--- config.mk ---
export PLATFORM = asap7
export DESIGN_NAME = shift_sequencer
export DESIGN_NICKNAME = d
export VERILOG_FILES = /design/src/rtl/shift_sequencer.sv
export SDC_FILE = /design/constraint.sdc
export NUM_CORES = 1
export LEC_CHECK = 0
export BUFFER_PORTS_ARGS = -buffer_cell BUFx2_ASAP7_75t_R
export CAP_MARGIN = 20
export CORE_AREA = 1 1 8.8 9
export CORNER = WC
export CTS_BUF_LIST = BUFx2_ASAP7_75t_R
export CTS_CLUSTER_SIZE = 10
export DETAILED_ROUTE_END_ITERATION = 10
export DIE_AREA = 0 0 9.8 10
export PLACE_DENSITY = 0.86
export SLEW_MARGIN = 5
export SYNTH_ARGS = -nofsm -noshare
export SYNTH_HDL_FRONTEND = slang
export SYNTH_SLANG_ARGS = --single-unit
export TNS_END_PERCENT = 1
--- constraint.sdc ---
# times in ps, capacitances in fF
create_clock -name clk -period 420 [get_ports clk]
set_input_delay 63 -clock clk [delete_from_list [all_inputs] [get_ports clk]]
set_output_delay 63 -clock clk [all_outputs]
set_load 5 [all_outputs]
--- src/rtl/shift_sequencer.sv ---
// Multi-cycle N-position shifter built from a single-position shifter, one step per clock.
// Latency: done pulses the cycle after edge N (N=0 for op none/amount 0); start is ignored while busy.

module shifter (
    input  logic [15:0] in,
    input  logic [1:0]  shift,
    output logic [15:0] out
);
    always_comb begin
        case (shift)
            2'b01:   out = {in[14:0], 1'b0};
            2'b10:   out = {1'b0, in[15:1]};
            2'b11:   out = {in[15], in[15:1]};
            default: out = in;
        endcase
    end
endmodule

module shift_sequencer #(
    parameter int AMT_W = 4
) (
    input  logic             clk,
    input  logic             reset,
    input  logic             start,
    input  logic [15:0]      din,
    input  logic [1:0]       op,
    input  logic [AMT_W-1:0] amount,
    output logic             busy,
    output logic             done,
    output logic [15:0]      dout
);
    localparam logic [1:0] ST_IDLE  = 2'd0;
    localparam logic [1:0] ST_SHIFT = 2'd1;
    localparam logic [1:0] ST_DONE  = 2'd2;

    logic [1:0]       state_q, state_d;
    logic [15:0]      acc_q, acc_d;
    logic [AMT_W-1:0] cnt_q, cnt_d;
    logic [1:0]       op_q, op_d;
    logic [15:0]      dout_q, dout_d;
    logic [15:0]      step_dat;

    shifter u_shifter (
        .in    (acc_q),
        .shift (op_q),
        .out   (step_dat)
    );

    always_comb begin
        state_d = state_q;
        acc_d   = acc_q;
        cnt_d   = cnt_q;
        op_d    = op_q;
        dout_d  = dout_q;
        case (state_q)
            ST_IDLE: begin
                if (start) begin
                    acc_d = din;
                    op_d  = op;
                    cnt_d = amount;
                    // Zero-length or no-op requests complete without entering SHIFT.
                    if (amount == '0 || op == 2'b00) begin
                        state_d = ST_DONE;
                        dout_d  = din;
                    end else begin
                        state_d = ST_SHIFT;
                    end
                end
            end
            ST_SHIFT: begin
                acc_d = step_dat;
                cnt_d = cnt_q - AMT_W'(1);
                if (cnt_q == AMT_W'(1)) begin
                    state_d = ST_DONE;
                    dout_d  = step_dat;
                end
            end
            ST_DONE: begin
                state_d = ST_IDLE;
            end
            default: begin
                state_d = ST_IDLE;
            end
        endcase
    end

    always_ff @(posedge clk) begin
        if (reset) begin
            state_q <= ST_IDLE;
            acc_q   <= '0;
            cnt_q   <= '0;
            op_q    <= 2'b00;
            dout_q  <= '0;
        end else begin
            state_q <= state_d;
            acc_q   <= acc_d;
            cnt_q   <= cnt_d;
            op_q    <= op_d;
            dout_q  <= dout_d;
        end
    end

    assign busy = (state_q != ST_IDLE);
    assign done = (state_q == ST_DONE);
    assign dout = dout_q;
endmodule

**Word level (Yosys, flattened, before mapping)**

Index checks and enable logic that the tools add are counted.

- Mux-type cells: 13
- Reduce and logical (&&, ||, !) cells: 10
- Add/sub/neg operators: 1
- Equality and inequality tests: 9

Operators by type and width:

| cell | number |
|---|---|
| 16-bit 2-to-1 mux | 4 |
| 16-bit one-hot mux with 2 select lines | 2 |
| 16-bit one-hot mux with 3 select lines | 1 |
| 4-bit one-hot mux with 2 select lines | 1 |
| 2-bit == test, second input constant | 3 |
| 2-bit 2-to-1 mux | 3 |
| 2-bit inequality test, second input constant | 3 |
| 2-bit AND reduction | 3 |
| 2-bit by 1-bit == test with 1-bit output, second input constant | 2 |
| 4-bit by 1-bit == test with 1-bit output, second input constant | 1 |
| 2-bit logical NOT | 2 |
| 4-bit logical NOT | 1 |
| 4-bit 2-to-1 mux | 1 |
| 2-bit one-hot mux with 2 select lines | 1 |
| 4-bit AND reduction | 1 |
| 2-bit nonzero test | 2 |
| 4-bit by 1-bit subtractor with 4-bit output, second input constant | 1 |
| 1-bit logical OR | 1 |

- Input bits: 25
- Output and inout port bits: 18
- Flip-flop bits (word level): 40
- Logic and storage cells: 38

**Logic depth before layout (Yosys ltp)**

Gate-level depths: netlist of the first run.

- Depth in word-level cells: 5
- Depth in mapped cells: 7
- Mapped depth without buffers: 5

**Cells and area by module**

Synthesis of the first run repeated with hierarchy kept, for this count alone.

- Cell total of the unflattened synthesis: 333
- Area, all modules: 36.887 um^2

Modules (own cells, without submodules):

| module | cells each | instances | seq. area each (um^2) | area an instance (um^2) |
|---|---|---|---|---|
| shift_sequencer | 267 | 1 | 11.664 | 30.895 |
| shifter | 66 | 1 | 0.000 | 5.992 |

**Worst setup path before layout of the first run**

No wires, ideal clock.

- Kind: reg-to-reg
- Start point: register cnt_q[2]
- End point: register dout_q[11], in the netlist dout[11]
- Required time: 390.3 ps
- Path buffers: 1
- Period minus slack after synthesis: 390.6 ps
- Stages on the path, launching flop included: 7
- Library setup time: 29.7 ps
- Arrival: 360.9 ps
- Slack: 29.4 ps
- Path through: DFFHQNx1 > INVx2 > OR4x2 > AO221x2 > BUFx6f > OR4x1 > NAND2x2

- Word-level cells in the longest chain between the ends: 3

RTL lines:

| item | line | RTL |
|---|---|---|
| from (decl) | 38 | `logic [AMT_W-1:0] cnt_q, cnt_d;` |
| from (signal assigned) | 97 | `cnt_q <= cnt_d;` |
| 4-bit by 1-bit == test with 1-bit output | 73 | `if (cnt_q == AMT_W'(1)) begin` |
| 2-bit inequality test (no line) | - |  |
| 4-bit AND reduction (no line) | - |  |
| to (signal assigned) | 99 | `dout_q <= dout_d;` |
| to (decl) | 40 | `logic [15:0] dout_q, dout_d;` |

No other way between the ends.
A chain may end at the register's enable or synchronous reset.

**Worst setup path after layout of the first run**

- Start point: register state_q[0]
- End point: register dout_q[13], in the netlist dout[13]

- Word-level cells in the longest chain between the ends: 3
- Elaborated cells on any way between the ends: 8
- Classes of those cells: eq/ne: 4; mux: 1; reduce/logical: 3

RTL lines:

| item | line | RTL |
|---|---|---|
| from (decl) | 36 | `logic [1:0] state_q, state_d;` |
| from (signal assigned) | 95 | `state_q <= state_d;` |
| 2-bit by 1-bit == test with 1-bit output / 2-bit logical NOT (equally long branches) | 55 | `case (state_q)` |
| 2-bit inequality test (no line) / 2-bit nonzero test (equally long branches) | - |  |
| 4-bit AND reduction (no line) | - |  |

Parallel ways exist; a longest one is shown, timed or not.

==> key figures, run 1 <==
CTS
  – CTS tree: done
  – H-tree depth: 2
  – Clock Path Buffers: 2
  – Num CTS Buffers: 5
  – Clock-pin slew on the worst setup and hold paths: roughly 56 ps
  – Clock root cell: BUFx2
  – Number of clock sinks: 40
  – Clock latency on the worst-skew pair: 80 ps

Final layout
  – Final core utilization: about two thirds
  – Layout cell share with drive strength beyond 1: 44.4%
  – Diode count: 0
  – Nets: 355
  – Commonest non-fill, non-tap cells in the layout: 61 x BUFx2, 39 x DFFHQNx1, 32 x INVx1
  – Area Overhead vs Synth: 14.6%
  – Post-route cell area: 39.4 sq um
  – Commonest non-fill, non-tap cell in the layout: BUFx2

Synth
  – Synthesized flop and latch total: 40
  – Syn_nets: ~310
  – Seq/Total Area, Yosys: 33.9%
  – Cells after Synth: 286
  – Synth warn: 1
  – Most used DFF post-synth: DFFHQNx1
  – Fraction of registers with async set/reset: 0%
  – Unique masters post-synth: 28
  – Post-Syn Area: 34.4 sq um
  – Syn_area_per_cell: about 0.12 sq um

Place
  – DP Worst Slack: 11.0 ps
  – Detail Placement HPWL: 479 um
  – DP Area: 38.6 sq um
  – PortBufs: 42
  – Final Wtd Congestion: just over 0.5

GRT
  – Largest net degree at the start of global routing: 25
  – First-pass GRT wire length: 1.08 mm
  – Grt ovf: 0
  – Vias in the first global route: 2487
  – GRT Util Overall: 8.38%

Die
  – Die area: just under 100 sq um
  – CORE AREA: 60.5 sq um
  – Row count: 29
  – Starting Density: a little under three fifths
  – Die height: 10 um
  – Io pins: 43
  – Die width: 9.80 um

Critical path
  – CP Cell Sequence: INVx2 > BUFx2 > NAND2x1 > OA211x2 > OA211x2 > OA21x2
  – Crit path DAT: 471 ps
  – Crit Path Category: register to register
  – Crit path top cell by count: OA211x2
  – Critical path required time: 480 ps
  – CP endpoint kind: register
  – Worst-path fanout max: 10
  – CP max stage delay: 119 ps
  – Crit path launch type: register
  – Buf/Inv on CP: 2
  – Cell family with most CP delay: compound AO/OA/AOI/OAI gates
  – CP max stage cell: DFFHQNx1

Detailed routing
  – DRC: 0
  – WL/cell: 1.74 um
  – 1st-pass router iterations: 4
  – Iter 0 DRT Violations: 62
  – Post-Route WL: 677 um
  – Via count: 2728
  – Antenna-violating nets left: 0
  – Vias per cell: 7.01

Power
  – Pwr dens: 6920 nW/um^2
  – Maximum vdd drop: 1.82 mV
  – Cell leakage power: 471 nW

Timing
  – Worst rel slew slack: 51.5%
  – RSZ-0062 raised after global routing: yes
  – Slew Limit Fails: 0
  – Final worst slack: 8.51 ps
  – Fin crit period: 411 ps
  – Peak Freq: 2430 MHz
  – Worst slew pin tran: 155 ps
  – Hold Vio Cnt, Final: 0
  – Final cycle utilization of the critical path: between 90 and 100%
  – Layout Skew: ~8.1 ps
  – Final setup vio count: 0

Run status
  – Run status: completed

Min path
  – Hold WC Path Type: input pin to register

Run
  – Max cap viols: 0
==> layer usage <==
layer	wire length, um	global-route usage, %	share of wire [%]
M2	250	18.4	37
M7	0	0	0
M3	314	16.8	46
M5	22	2.41	3.2
M6	0	0	0
M4	91	2.92	13
==> where the power goes <==
part           internal, W  switching, W  leakage, nW   total, W
combinational    0.0000525     0.0000592          354   0.000112
sequential        0.000109     0.0000102          110   0.000119
clock            0.0000136     0.0000282         7.31  0.0000418
total             0.000175     0.0000976          471   0.000273
==> sequential cells by signal, summed over array words and instances, names as in the netlist <==
| name | flops |
|---|---|
| acc_q | 16 |
| state_q | 2 |
| op_q | 2 |
| cnt_q | 4 |
| dout | 16 |
==> worst min-delay path, stage by stage <==
cell	delay, ps
BUFx2	29
INVx1	18
AOI211x1	24
==> cell usage after synthesis, types with 2 or more instances <==
library cell | instances | area [sq um]
OR2x2 | 17 | 1.49
OA22x2 | 6 | 0.875
BUFx2 | 16 | 1.17
INVx2 | 2 | 0.117
OA211x2 | 23 | 2.68
AO21x1 | 10 | 0.875
AOI21x1 | 20 | 2.33
OA21x2 | 15 | 1.53
AND3x1 | 7 | 0.612
NAND2x1 | 15 | 1.31
AOI211x1 | 2 | 0.350
NOR2x1 | 15 | 1.31
AND4x1 | 2 | 0.204
OR4x1 | 8 | 0.816
AND2x2 | 9 | 0.787
BUFx6f | 3 | 0.437
NAND2x2 | 4 | 0.583
BUFx3 | 2 | 0.175
DFFHQNx1 | 40 | 11.7
INVx1 | 32 | 1.40
OR4x2 | 3 | 0.350
OR3x1 | 29 | 2.54
==> cell type report <==
cell class	instances	area [sq um]
multi-input cells	192	19.6
clock inverters	1	0.0583
repair buffers	57	4.37
clock buffers	7	0.510
flip-flops and latches	40	11.7
well taps	58	1.69
inverters	34	1.52
fillers	341	21.0
==> cells by family (layout without fill, tap and decap cells) <==
kind of cell           after synthesis  after routing  synth area share [%]
AO/OA/AOI/OAI                       81             82                  27.1
flip-flops                          40             40                  33.9
buffers and inverters               55             99                  9.57
AND/OR/NAND/NOR                    110            110                  29.4
==> timing repair <==
item,CTS,global route
resized for setup,0,1
setup endpoints to repair,0,9
hold buffers,0,0
setup buffers,0,1
hold endpoints to repair,0,0
==> final timing paths <==
| kind | startpoint | to | slack [ps] | cells after the start |
|---|---|---|---|---|
| setup / recovery | state_q[0] | dout[13] | 9 | 6 |
| hold / removal | start | state_q[0] | 25 | 3 |
| setup reg to reg | state_q[0] | dout[13] | 9 | 6 |
| hold reg to reg | dout[0] | dout[0] | 79 | 1 |
==> per-stage QoR <==
step / setup TNS, ps / hold WS [ps] / cells / total power, W
floorplan: 0 / 75.2 / 286 / 0.000216
global placement: 0 / 79.1 / 379 / 0.000232
detailed placement: 0 / 77.7 / 379 / 0.000233
CTS: 0 / 24.3 / 387 / 0.000271
global route: -0.731 / 20.5 / 389 / 0.000281
finish: 0 / 24.7 / 389 / 0.000273
Note: power is estimated with default switching activity, not from simulation.
==> inputs of run 2 (changes only) <==
CORE_AREA = 1 1 9.9 10.1   (was 1 1 8.8 9)
DIE_AREA = 0 0 10.9 11.1   (was 0 0 9.8 10)
HOLD_SLACK_MARGIN = 10.0   (was unset)
PLACE_DENSITY = 0.7   (was 0.86)
==> key figures, run 2 (synthesis gave the netlist of run 1 again) <==
GRT
  – GRT Util Overall: 7.17%
  – Grt ovf: 0
  – First-pass GRT wire length: 1.15 mm
  – Vias in the first global route: ~2.5k
  – Largest net degree at the start of global routing: 32

Die
  – Die width: 10.9 um
  – Die area: 121 sq um
  – CORE AREA: 78.9 sq um
  – Row count: 33
  – Starting Density: 43.6%
  – Die height: 11.1 um
  – Io pins: 43

Detailed routing
  – Post-Route WL: 718 um
  – DRC: 0
  – WL M2: 308 um
  – M4 WL: ~74 um
  – Antenna-violating nets left: 0
  – Vias per cell: 6.96
  – 1st-pass router iterations: 3
  – WL/cell: 1.82 um
  – Iter 0 DRT Violations: 52
  – DR WL M3: ~310 um
  – Via count: 2751

CTS
  – Post-CTS Hold Buffers: 0
  – Clock-pin slew on the worst setup and hold paths: 56 ps
  – Clock root cell: BUFx2
  – H-tree depth: 2
  – Clock latency on the worst-skew pair: just under 80 ps
  – Number of clock sinks: 40
  – Num CTS Buffers: 5
  – Clock Path Buffers: 2
  – CTS tree: done

Timing
  – Peak Freq: 2440 MHz
  – Slew Limit Fails: 0
  – Hold Vio Cnt, Final: 0
  – Setup TNS: 0 ps
  – Final setup vio count: 0
  – Worst slew pin tran: 176 ps
  – Worst rel slew slack: between 40% and 50%
  – Layout Skew: 7.01 ps
  – Fin crit period: 410 ps
  – Final cycle utilization of the critical path: 97.5%
  – RSZ-0062 raised after global routing: no

Power
  – Sw power: roughly 0.0001 W
  – Comb power frac: 41.5%
  – Cell leakage power: around 470 nW
  – Pint: 0.000175 W
  – Reg power frac: 43.1%
  – Sw Share: 35.9%
  – Pwr dens: 6910 nW/um^2
  – Maximum vdd drop: around 1.6 mV
  – Clock power share: 15.3%

Critical path
  – Critical path required time: between 400 and 500 ps
  – Crit path launch type: register
  – Worst-path fanout max: 31
  – CP endpoint kind: register
  – Crit Path Category: register to register
  – Crit path DAT: around 470 ps

Run
  – Max cap viols: 0

Place
  – PortBufs: 42
  – Detail Placement HPWL: 474 um
  – Dpl cells: about 380
  – Final Wtd Congestion: 0.520

Final layout
  – Diode count: 0
  – Area Overhead vs Synth: 15.0%
  – Nets: 353
  – Layout cell share with drive strength beyond 1: approximately 44%
  – Final non-filler cell total: 395
  – Commonest non-fill, non-tap cell in the layout: BUFx2
  – Commonest non-fill, non-tap cells in the layout: 56 x BUFx2, 40 x DFFHQNx1, 32 x INVx1

Run status
  – Run status: completed

Min path
  – Hold WC Path Type: input pin to register
-- run 2: what timing repair did --
item                                    4_1_cts  5_1_grt
endpoints found under the setup margin        2        7
gates resized for setup                       0        2
pin swaps                                     0        1
cloned                                        0        1
setup buffers                                 2        0
-- run 2: cell type report --
cell class / instances / area (sq um)
clock buffers: 7 / 0.510
fillers: 446 / 39.3
flip-flops and latches: 40 / 11.7
repair buffers: 55 / 4.27
clock inverters: 1 / 0.0583
well taps: 66 / 1.92
multi-input cells: 192 / 19.6
inverters: 34 / 1.52
-- run 2: per-layer routing --
layer	part of all wire (%)	track usage (%)	vias up
M1	-	-	1074
M2	43	17.8	1465
M3	44	12.9	185
M4	10	2.56	27
M5	3.1	1.81	0
M6	0	0	0
M7	0	0	-
-- run 2: worst paths after layout --
kind,from,endpoint,slack (ps),cells after the start
setup reg to reg,state_q[0],dout[8],10,7
hold / removal,start,state_q[0],24,3
setup / recovery,state_q[0],dout[8],10,7
hold reg to reg,dout[0],dout[0],79,1
-- run 2: critical path, stage by stage, from the launching register on --
cell and delay (ps):
DFFHQNx1 97, BUFx3 35, INVx2 10, AND2x2 35
BUFx10 49, OA211x2 70, OR4x1 67, NAND2x2 19
-- run 2: power groups by stage --
stage,Combinational [W],Sequential [W],Clock (W)
2_1_floorplan,0.0000955,0.000120,0
3_3_place_gp,0.000110,0.000122,0
3_5_place_dp,0.000110,0.000122,0
4_1_cts,0.000112,0.000118,0.0000426
5_1_grt,0.000119,0.000119,0.0000458
6_report,0.000113,0.000118,0.0000419
-- run 2: per-stage QoR --
stage / area (sq um) / hold WS [ps] / total power (W) / util [%] / setup WS (ps)
final: 39.6 / 23.9 / 0.000273 / 50.1 / 10.3
after global routing: 39.6 / 20.6 / 0.000284 / 50.1 / 3.11
after CTS: 39.4 / 23.0 / 0.000272 / 49.9 / 4.95
after detailed placement: 38.6 / 79.6 / 0.000232 / 48.9 / 8.27
after global placement: 38.6 / 78.9 / 0.000232 / 48.9 / 13.2
after floorplan: 34.4 / 75.2 / 0.000216 / - / 29.4
==> inputs of run 3 (changes only) <==
CORE_AREA = 1 1 11.4 11.6   (was 1 1 9.9 10.1)
DIE_AREA = 0 0 12.4 12.6   (was 0 0 10.9 11.1)
PLACE_DENSITY = 0.56   (was 0.7)
RECOVER_POWER = 100   (was unset)
==> key figures, run 3 (synthesis gave the netlist of run 1 again) <==
Run status
  – Run status: completed

Detailed routing
  – Vias per cell: between 6 and 7
  – Antenna-violating nets left: 0
  – WL/cell: 1.77 um
  – DRC: 0
  – Via count: between 2k and 3k
  – Post-Route WL: roughly 700 um
  – M4 WL: 56 um
  – WL M2: 330 um
  – DR WL M3: 304 um
  – Iter 0 DRT Violations: 50
  – 1st-pass router iterations: 4

Critical path
  – CP Cell Sequence: INVx1 > OR4x2 > AO221x2 > OR4x2 > NAND2x1
  – Buf/Inv on CP: 1
  – Crit path launch type: register
  – Crit path DAT: 469 ps
  – Crit path top cell by count: OR4x2
  – CP max stage delay: 98 ps
  – Worst-path fanout max: 17
  – CP endpoint kind: register
  – CP max stage cell: DFFHQNx1
  – Crit Path Category: register to register
  – Cell family with most CP delay: simple AND/OR/NAND/NOR gates
  – Critical path required time: roughly 480 ps

Timing
  – Hold Vio Cnt, Final: 0
  – Peak Freq: 2440 MHz
  – Min Hold Slack: between 20 and 30 ps
  – Layout Skew: a little over 7 ps
  – Final setup vio count: 0
  – RSZ-0062 raised after global routing: yes
  – Worst rel slew slack: 48.9%
  – Fin crit period: between 400 and 500 ps
  – Final worst slack: around 11 ps
  – Worst slew pin tran: ~160 ps
  – Final cycle utilization of the critical path: 97.4%
  – Slew Limit Fails: 0

GRT
  – Grt ovf: 0
  – GRT Util Overall: 5.62%
  – Largest net degree at the start of global routing: 32
  – Vias in the first global route: about 2.5k
  – First-pass GRT wire length: ~1.2 mm

Power
  – Cell leakage power: 464 nW
  – Pwr dens: 6860 nW/um^2
  – Maximum vdd drop: a little under 2 mV

CTS
  – Num CTS Buffers: 5
  – Clock-pin slew on the worst setup and hold paths: 56 ps
  – H-tree depth: 2
  – Clock latency on the worst-skew pair: around 80 ps
  – Number of clock sinks: 40
  – CTS tree: done
  – Clock root cell: BUFx2
  – Post-CTS Hold Buffers: 0
  – Clock Path Buffers: 2

Place
  – PortBufs: 42
  – DP Area: 38.8 sq um
  – DP Worst Slack: ~8.5 ps
  – Final Wtd Congestion: around 0.55
  – Detail Placement HPWL: 504 um

Min path
  – Hold WC Path Type: input pin to register

Run
  – Max cap viols: 0

Die
  – Die area: approximately 160 sq um
  – Io pins: 43
  – Die width: 12.4 um
  – Die height: 12.6 um
  – Row count: 38
  – Starting Density: 32.4%
  – CORE AREA: 106 sq um

Final layout
  – Nets: 352
  – Diode count: 0
  – Commonest non-fill, non-tap cells in the layout: 59 x BUFx2, 39 x DFFHQNx1, 32 x INVx1
  – Fillers: 576
  – Layout cell share with drive strength beyond 1: about 44%
  – Area Overhead vs Synth: 14.9%
  – Commonest non-fill, non-tap cell in the layout: BUFx2
  – Post-route cell area: 39.6 sq um
-- run 3: cell count changes in the layout (fill, tap and decap cells not counted), sizes merged --
cell / previous run / this run
AO221: 3 / 2
-- run 3: final cells by class --
cell class                 instances  area [sq um]  area share [%]
clock buffer                       7         0.510            1.29
clock inverter                     1        0.0583           0.147
inverter                          34          1.52            3.83
multi-input combinational        191          19.5            49.2
sequential                        40          11.7            29.5
tap                               76          2.22            5.60
timing repair buffer              55          4.11            10.4
-- run 3: path summary, 6_finish.rpt --
path                               start         end  slack, ps  depth (start not counted)
worst max-delay path            cnt_q[3]     dout[5]         11                          5
worst min-delay path               start  state_q[0]         27                          3
worst max register to register  cnt_q[3]     dout[5]         11                          5
worst min register to register   dout[0]     dout[0]         79                          1
-- run 3: per-stage QoR --
stage               utilization, %  total power (W)  cells  TNS [ps]
global route                  37.2         0.000282    404     -1.01
floorplan                        -         0.000216    286         0
detailed placement            36.5         0.000232    394         0
global placement              36.5         0.000232    394         0
CTS                           37.0         0.000272    402         0
finish                        37.2         0.000271    404         0
-- run 3: per-layer routing --
layer	GRT usage (%)	share of wire [%]	vias up
M7	0	0	-
M6	0	0	0
M5	1.89	3.4	0
M4	1.71	7.8	23
M3	9.86	43	126
M2	14.2	46	1353
M1	-	-	1068
-- run 3: repair_timing --
| action | CTS | global route |
|---|---|---|
| setup buffers | 0 | 2 |
| resized for setup | 0 | 1 |
| endpoints found under the setup margin | 0 | 17 |
-- run 3: worst register-to-register path: cells and delay by family (launching register included) --
| family | cells | stage delay (ps) |
|---|---|---|
| AO/OA/AOI/OAI | 1 | 94 |
| buffers and inverters | 1 | 22 |
| flip-flops | 1 | 98 |
| AND/OR/NAND/NOR | 3 | 175 |
-- run 3: power breakdown --
part,leakage [nW],switching [W],internal (W)
Sequential,110,0.00000997,0.000109
Combinational,347,0.0000584,0.0000514
Clock,7.31,0.0000290,0.0000137
Total,464,0.0000973,0.000174
